### src/rtl/fifo_ptr_ctrl.sv
// Pointer and flag controller for the 8-entry FIFO register array.
// Optional sticky overflow/underflow registers are built when FIFO_PTR_ERR_EN is defined.
module fifo_ptr_ctrl #(
  parameter int unsigned ADDR_W   = 3,
  parameter int unsigned AFULL_TH = 6
) (
  input  logic              clk,
  input  logic              rst,
  input  logic              wr_req,
  input  logic              rd_req,
  output logic [ADDR_W-1:0] wr_addr,
  output logic              wr_sel,
  output logic [ADDR_W-1:0] rd_addr,
  output logic              rd_sel,
  output logic              full,
  output logic              empty,
  output logic              almost_full,
  output logic [ADDR_W:0]   count,
  output logic              overflow,
  output logic              underflow
);

  localparam int unsigned PTR_W = ADDR_W + 1;

  logic [PTR_W-1:0] wr_ptr;
  logic [PTR_W-1:0] rd_ptr;
  logic [PTR_W-1:0] count_q;

  // Flags come only from registered pointers/count, so requests never reach them combinationally.
  always_comb begin
    empty       = (wr_ptr == rd_ptr);
    full        = (wr_ptr[ADDR_W] != rd_ptr[ADDR_W]) &&
                  (wr_ptr[ADDR_W-1:0] == rd_ptr[ADDR_W-1:0]);
    almost_full = (count_q >= PTR_W'(AFULL_TH));
    wr_sel      = wr_req & ~full;
    rd_sel      = rd_req & ~empty;
    wr_addr     = wr_ptr[ADDR_W-1:0];
    rd_addr     = rd_ptr[ADDR_W-1:0];
    count       = count_q;
  end

  always_ff @(posedge clk) begin
    if (rst) begin
      wr_ptr  <= '0;
      rd_ptr  <= '0;
      count_q <= '0;
    end else begin
      wr_ptr <= wr_ptr + PTR_W'(wr_sel);
      rd_ptr <= rd_ptr + PTR_W'(rd_sel);
      unique case ({wr_sel, rd_sel})
        2'b10:   count_q <= count_q + PTR_W'(1);
        2'b01:   count_q <= count_q - PTR_W'(1);
        default: count_q <= count_q;
      endcase
    end
  end

`ifdef FIFO_PTR_ERR_EN
  logic overflow_q;
  logic underflow_q;

  // Sticky error capture; only reset clears them.
  always_ff @(posedge clk) begin
    if (rst) begin
      overflow_q  <= 1'b0;
      underflow_q <= 1'b0;
    end else begin
      if (wr_req && full)
        overflow_q <= 1'b1;
      if (rd_req && empty)
        underflow_q <= 1'b1;
    end
  end

  assign overflow  = overflow_q;
  assign underflow = underflow_q;
`else
  assign overflow  = 1'b0;
  assign underflow = 1'b0;
`endif

endmodule
### config.mk
export PLATFORM = asap7
export DESIGN_NAME = fifo_ptr_ctrl
export DESIGN_NICKNAME = d
export VERILOG_FILES = /design/src/rtl/fifo_ptr_ctrl.sv
export SDC_FILE = /design/constraint.sdc
export NUM_CORES = 1
export LEC_CHECK = 0
export BUFFER_PORTS_ARGS = -buffer_cell BUFx2_ASAP7_75t_R
export CAP_MARGIN = 20
export CORE_MARGIN = 1
export CORE_UTILIZATION = 54
export CORNER = BC
export DETAILED_ROUTE_END_ITERATION = 10
export MAX_ROUTING_LAYER = M5
export PLACE_DENSITY = 0.92
export SYNTH_ARGS = -nofsm -noshare
export SYNTH_HDL_FRONTEND = slang
export SYNTH_SLANG_ARGS = --single-unit
export TNS_END_PERCENT = 20
### constraint.sdc
# times in ps, capacitances in fF
create_clock -name clk -period 320 [get_ports clk]
set_input_delay 64 -clock clk [delete_from_list [all_inputs] [get_ports clk]]
set_output_delay 64 -clock clk [all_outputs]
set_load 2 [all_outputs]
==> impl_summary.md <==
CTS
CTS built an H-tree with a depth of 1. The maximum count of clock buffers along a single path is 2. The clock latency at the later pin of the worst-skew pair is 30 ps. TritonCTS built the clock tree. The count of cells resized by post-cts repair is 0. The sink count of the clock tree is 12. The number of hold buffers added after CTS was 0. The tree is rooted in a BUFx2_ASAP7_75t_R. After clock tree synthesis, the clock-pin slew on the worst setup and hold paths is 16 ps. The buffer count from post-CTS setup fixing is 0.

The CTS buffer count is 3.

STA
The share of the clock period used by the worst path is 79.8%. Setup violations remaining at the end of the flow were counted as 0. The hold violation count in the final report is 0. The number of pins with negative max-slew slack in the final report came to 0.

The remaining max-slew budget at the tightest pin is 78.4%. The pin slew with the least headroom to its limit is 69.2 ps. The clock arrives with 1.79 ps of skew. Setup repair after global routing left no endpoint under its margin. Based on the critical path, the design can be clocked at up to 3.92 GHz.

The worst path needs 255 ps of the cycle, external delays included. In the final timing run, aggregate negative setup slack is 0 ps.

Placed design
Summing all placed instances gives a cell area of 14.1 µm². The cell count after placement is 147. The count of buffers added on input and output ports is 18. The HPWL after detailed placement is 180 µm. Routability-driven placement finished with a final weighted congestion of 0.581.

Route
The average wire per standard cell is 1.43 µm. The length of routed wiring on M2 is 73 µm. In the routed design, unresolved DRC markers number 0. For this block, the initial DRC count from the detailed router was 19.

For this block, the routed nets add up to 214 µm of wire. The routed design uses 111 µm of M3 wire. The number of nets with antenna violations after routing is 0. The number of detailed-route iterations in the first pass is 4. The routed layout has 900 vias. The routed via count divided by cell count is 6.00. The total M4 wirelength after detailed routing is 21 µm.

Global routing
The number of global-route vias before repair is 881. The first global-routing pass estimated 365 µm of wire. The global-route total usage across every layer is 8.41%. The maximum number of pins on one net before global-route repair is 14. Summed over all layers, the global routing overflow is 0.

Floorplan
The area inside the core boundary is 21.8 µm². The number of placed I/O pins is 21. The floorplan step set the die width to 6.82 µm. In this run the vertical extent of the chip is 6.82 µm. The initialized floorplan defines 17 standard-cell rows. The floorplan step defined a die boundary enclosing 46.4 µm². Once the floorplan was initialized, standard cells occupied 57.4% of the core.

Yosys
The async set or reset register ratio after synthesis is 0%. In this run the cell area of the synthesized design comes to 12.5 µm². The top flip-flop cell by instance count after synthesis is DFFHQNx1_ASAP7_75t_R. The mean post-synth cell area is 0.120 µm². By area the synthesized netlist is led by DFFHQNx1_ASAP7_75t_R, XNOR2x2_ASAP7_75t_R, XOR2x2_ASAP7_75t_R, AO21x1_ASAP7_75t_R, BUFx2_ASAP7_75t_R. Summing the sequential cell areas from Yosys gives 27.9% of the chip area. The number of distinct library cells after synthesis is 26.

DFFHQNx1_ASAP7_75t_R takes more of the synthesized area than any other cell. The number of register bits inferred by synthesis is 12. The share of synthesized area in the top cell type comes to 27.9%. The cell count after synthesis is 104. For this run, the number of Yosys warnings is 1.

Power and ir drop
The cell area power density is 16100 nW/µm². The sum of internal, switching and leakage power is 0.231 mW. The clock share of power is 13.4%. Of the total power, the share spent switching nets is 37.2%.

The analysis attributes to cell leakage a power of 9.14 nW. The net switching power is 0.0857 mW. IR analysis of the VDD net gives a maximum drop of 4.69 mV. Of the total power, registers draw 36.3%. Cell internal power was estimated by the tool at 0.145 mW. The combinational cell fraction of total power is 50.3%.

Layout
From synthesis to final layout, the design area changed by 14.7%. The share of final-layout standard cells stronger than drive strength 1 is 44.8%. 0 antenna diodes ended up in the layout. The count of cells in the finished layout, fillers not included, comes to 150.

The final layout net count is 123. The cell area after layout is 14.4 µm².

Setup path
The largest individual stage delay along the critical path comes from the cell DFFHQNx1_ASAP7_75t_R. The data arrival time of the critical path is 191 ps. The top fanout value on the critical path is 6. Traced cell by cell, the critical path runs through XOR2x2 > OR4x2 > AND2x2 > BUFx2. The critical path in this run is classified as reg2out. The endpoint kind of the worst setup timing path is an output pin. The critical path startpoint category is a flip-flop. For this run, the slowest stage of the critical path takes 54 ps. For the worst setup path, the data required time is 256 ps.

Min path
In this run the worst hold path is classified as reg2reg.

Run status
The flow ran to the end, and the final reports show no timing, DRC or antenna violations.

Run
The number of maximum-capacitance violations is 0.
[cells in the final DEF, fill, tap and decap left out]
master / count
BUFx2_ASAP7_75t_R: 21
NAND2x1_ASAP7_75t_R: 5
XNOR2x2_ASAP7_75t_R: 6
OR2x2_ASAP7_75t_R: 1
OR4x1_ASAP7_75t_R: 2
OA21x2_ASAP7_75t_R: 1
AND4x1_ASAP7_75t_R: 3
AND3x1_ASAP7_75t_R: 6
OR3x1_ASAP7_75t_R: 2
OA211x2_ASAP7_75t_R: 3
AND2x2_ASAP7_75t_R: 6
XOR2x2_ASAP7_75t_R: 6
OR5x1_ASAP7_75t_R: 4
OR4x2_ASAP7_75t_R: 2
INVx1_ASAP7_75t_R: 15
TIELOx1_ASAP7_75t_R: 2
AOI22x1_ASAP7_75t_R: 1
FAx1_ASAP7_75t_R: 1
AO21x1_ASAP7_75t_R: 9
OAI21x1_ASAP7_75t_R: 1
AO31x2_ASAP7_75t_R: 2
DFFHQNx1_ASAP7_75t_R: 12
AND2x4_ASAP7_75t_R: 2
NOR2x1_ASAP7_75t_R: 1
INVx4_ASAP7_75t_R: 1
INVx3_ASAP7_75t_R: 1
[cells by family after synthesis]
logic type               count (synthesis)  synth area share, %
AO/OA/AOI/OAI                           17                 15.7
adder cells (fa/ha/maj)                  1                 1.63
buffers and inverters                   27                 12.3
other                                    1                0.349
flip-flops                              12                 27.9
AND/OR/NAND/NOR                         34                 26.7
XOR/XNOR                                12                 15.4
[sequential cells by signal, indices dropped and copies added (netlist names)]
register / cells
count: 4
rd_ptr: 4
wr_ptr: 4
[cell type report]
class | count | area (µm²)
Fill cell | 113 | 7.45
Multi-Input combinational cell | 64 | 7.44
Sequential cell | 12 | 3.50
Timing Repair Buffer | 18 | 1.31
Tap cell | 34 | 0.991
Inverter | 17 | 0.816
Clock buffer | 3 | 0.219
Tie cell | 2 | 0.0875
[worst max-delay path: cells and delay by family, from the launching register on]
kind / cells / cell delay, ps
DFF: 1 / 54
buffers and inverters: 1 / 17
xor gates and xnor gates: 1 / 31
and+or+nand+nor: 2 / 58
[cells in the mapped netlist (2+ instances only)]
cell	n
XNOR2x2_ASAP7_75t_R	6
XOR2x2_ASAP7_75t_R	6
BUFx2_ASAP7_75t_R	10
OR4x2_ASAP7_75t_R	2
AO31x2_ASAP7_75t_R	2
INVx1_ASAP7_75t_R	15
DFFHQNx1_ASAP7_75t_R	12
AND4x1_ASAP7_75t_R	3
AND2x2_ASAP7_75t_R	6
AND2x4_ASAP7_75t_R	2
AND3x1_ASAP7_75t_R	6
OR4x1_ASAP7_75t_R	2
AO21x1_ASAP7_75t_R	9
OR3x1_ASAP7_75t_R	2
OA211x2_ASAP7_75t_R	3
NAND2x1_ASAP7_75t_R	5
OR5x1_ASAP7_75t_R	4
[final timing paths]
kind,start,end,cells past startpoint,slack [ps]
setup / recovery,wr_ptr[0],rd_sel,4,65
hold / removal,count[3],count[3],2,48
setup reg to reg,wr_ptr[0],count[2],9,66
hold reg to reg,count[3],count[3],2,48
[power groups by stage]
| stage | logic, mW | registers [mW] | clock network [mW] |
|---|---|---|---|
| 2_1_floorplan | 0.0976 | 0.0841 | 0 |
| 3_3_place_gp | 0.115 | 0.0855 | 0 |
| 3_5_place_dp | 0.116 | 0.0858 | 0 |
| 4_1_cts | 0.117 | 0.0837 | 0.0313 |
| 5_1_grt | 0.121 | 0.0845 | 0.0326 |
| 6_report | 0.116 | 0.0837 | 0.0309 |
[routing by layer]
metal / GRT usage, % / part of all wire [%]
M2: 12.7 / 34
M6: - / 0
M4: 3.15 / 9.8
M7: - / 0
M3: 13.5 / 52
M5: 2.15 / 3.3
[per-stage QoR]
step	util [%]	worst slack (ps)	hold slack (ps)
final	65.8	64.7	48.0
after detailed placement	64.8	60.4	48.2
after CTS	65.8	64.7	48.4
after global routing	65.8	59.2	49.8
after global placement	64.8	64.8	47.3
after floorplan	-	68.0	45.9
Note: power is estimated with default switching activity, not from simulation.
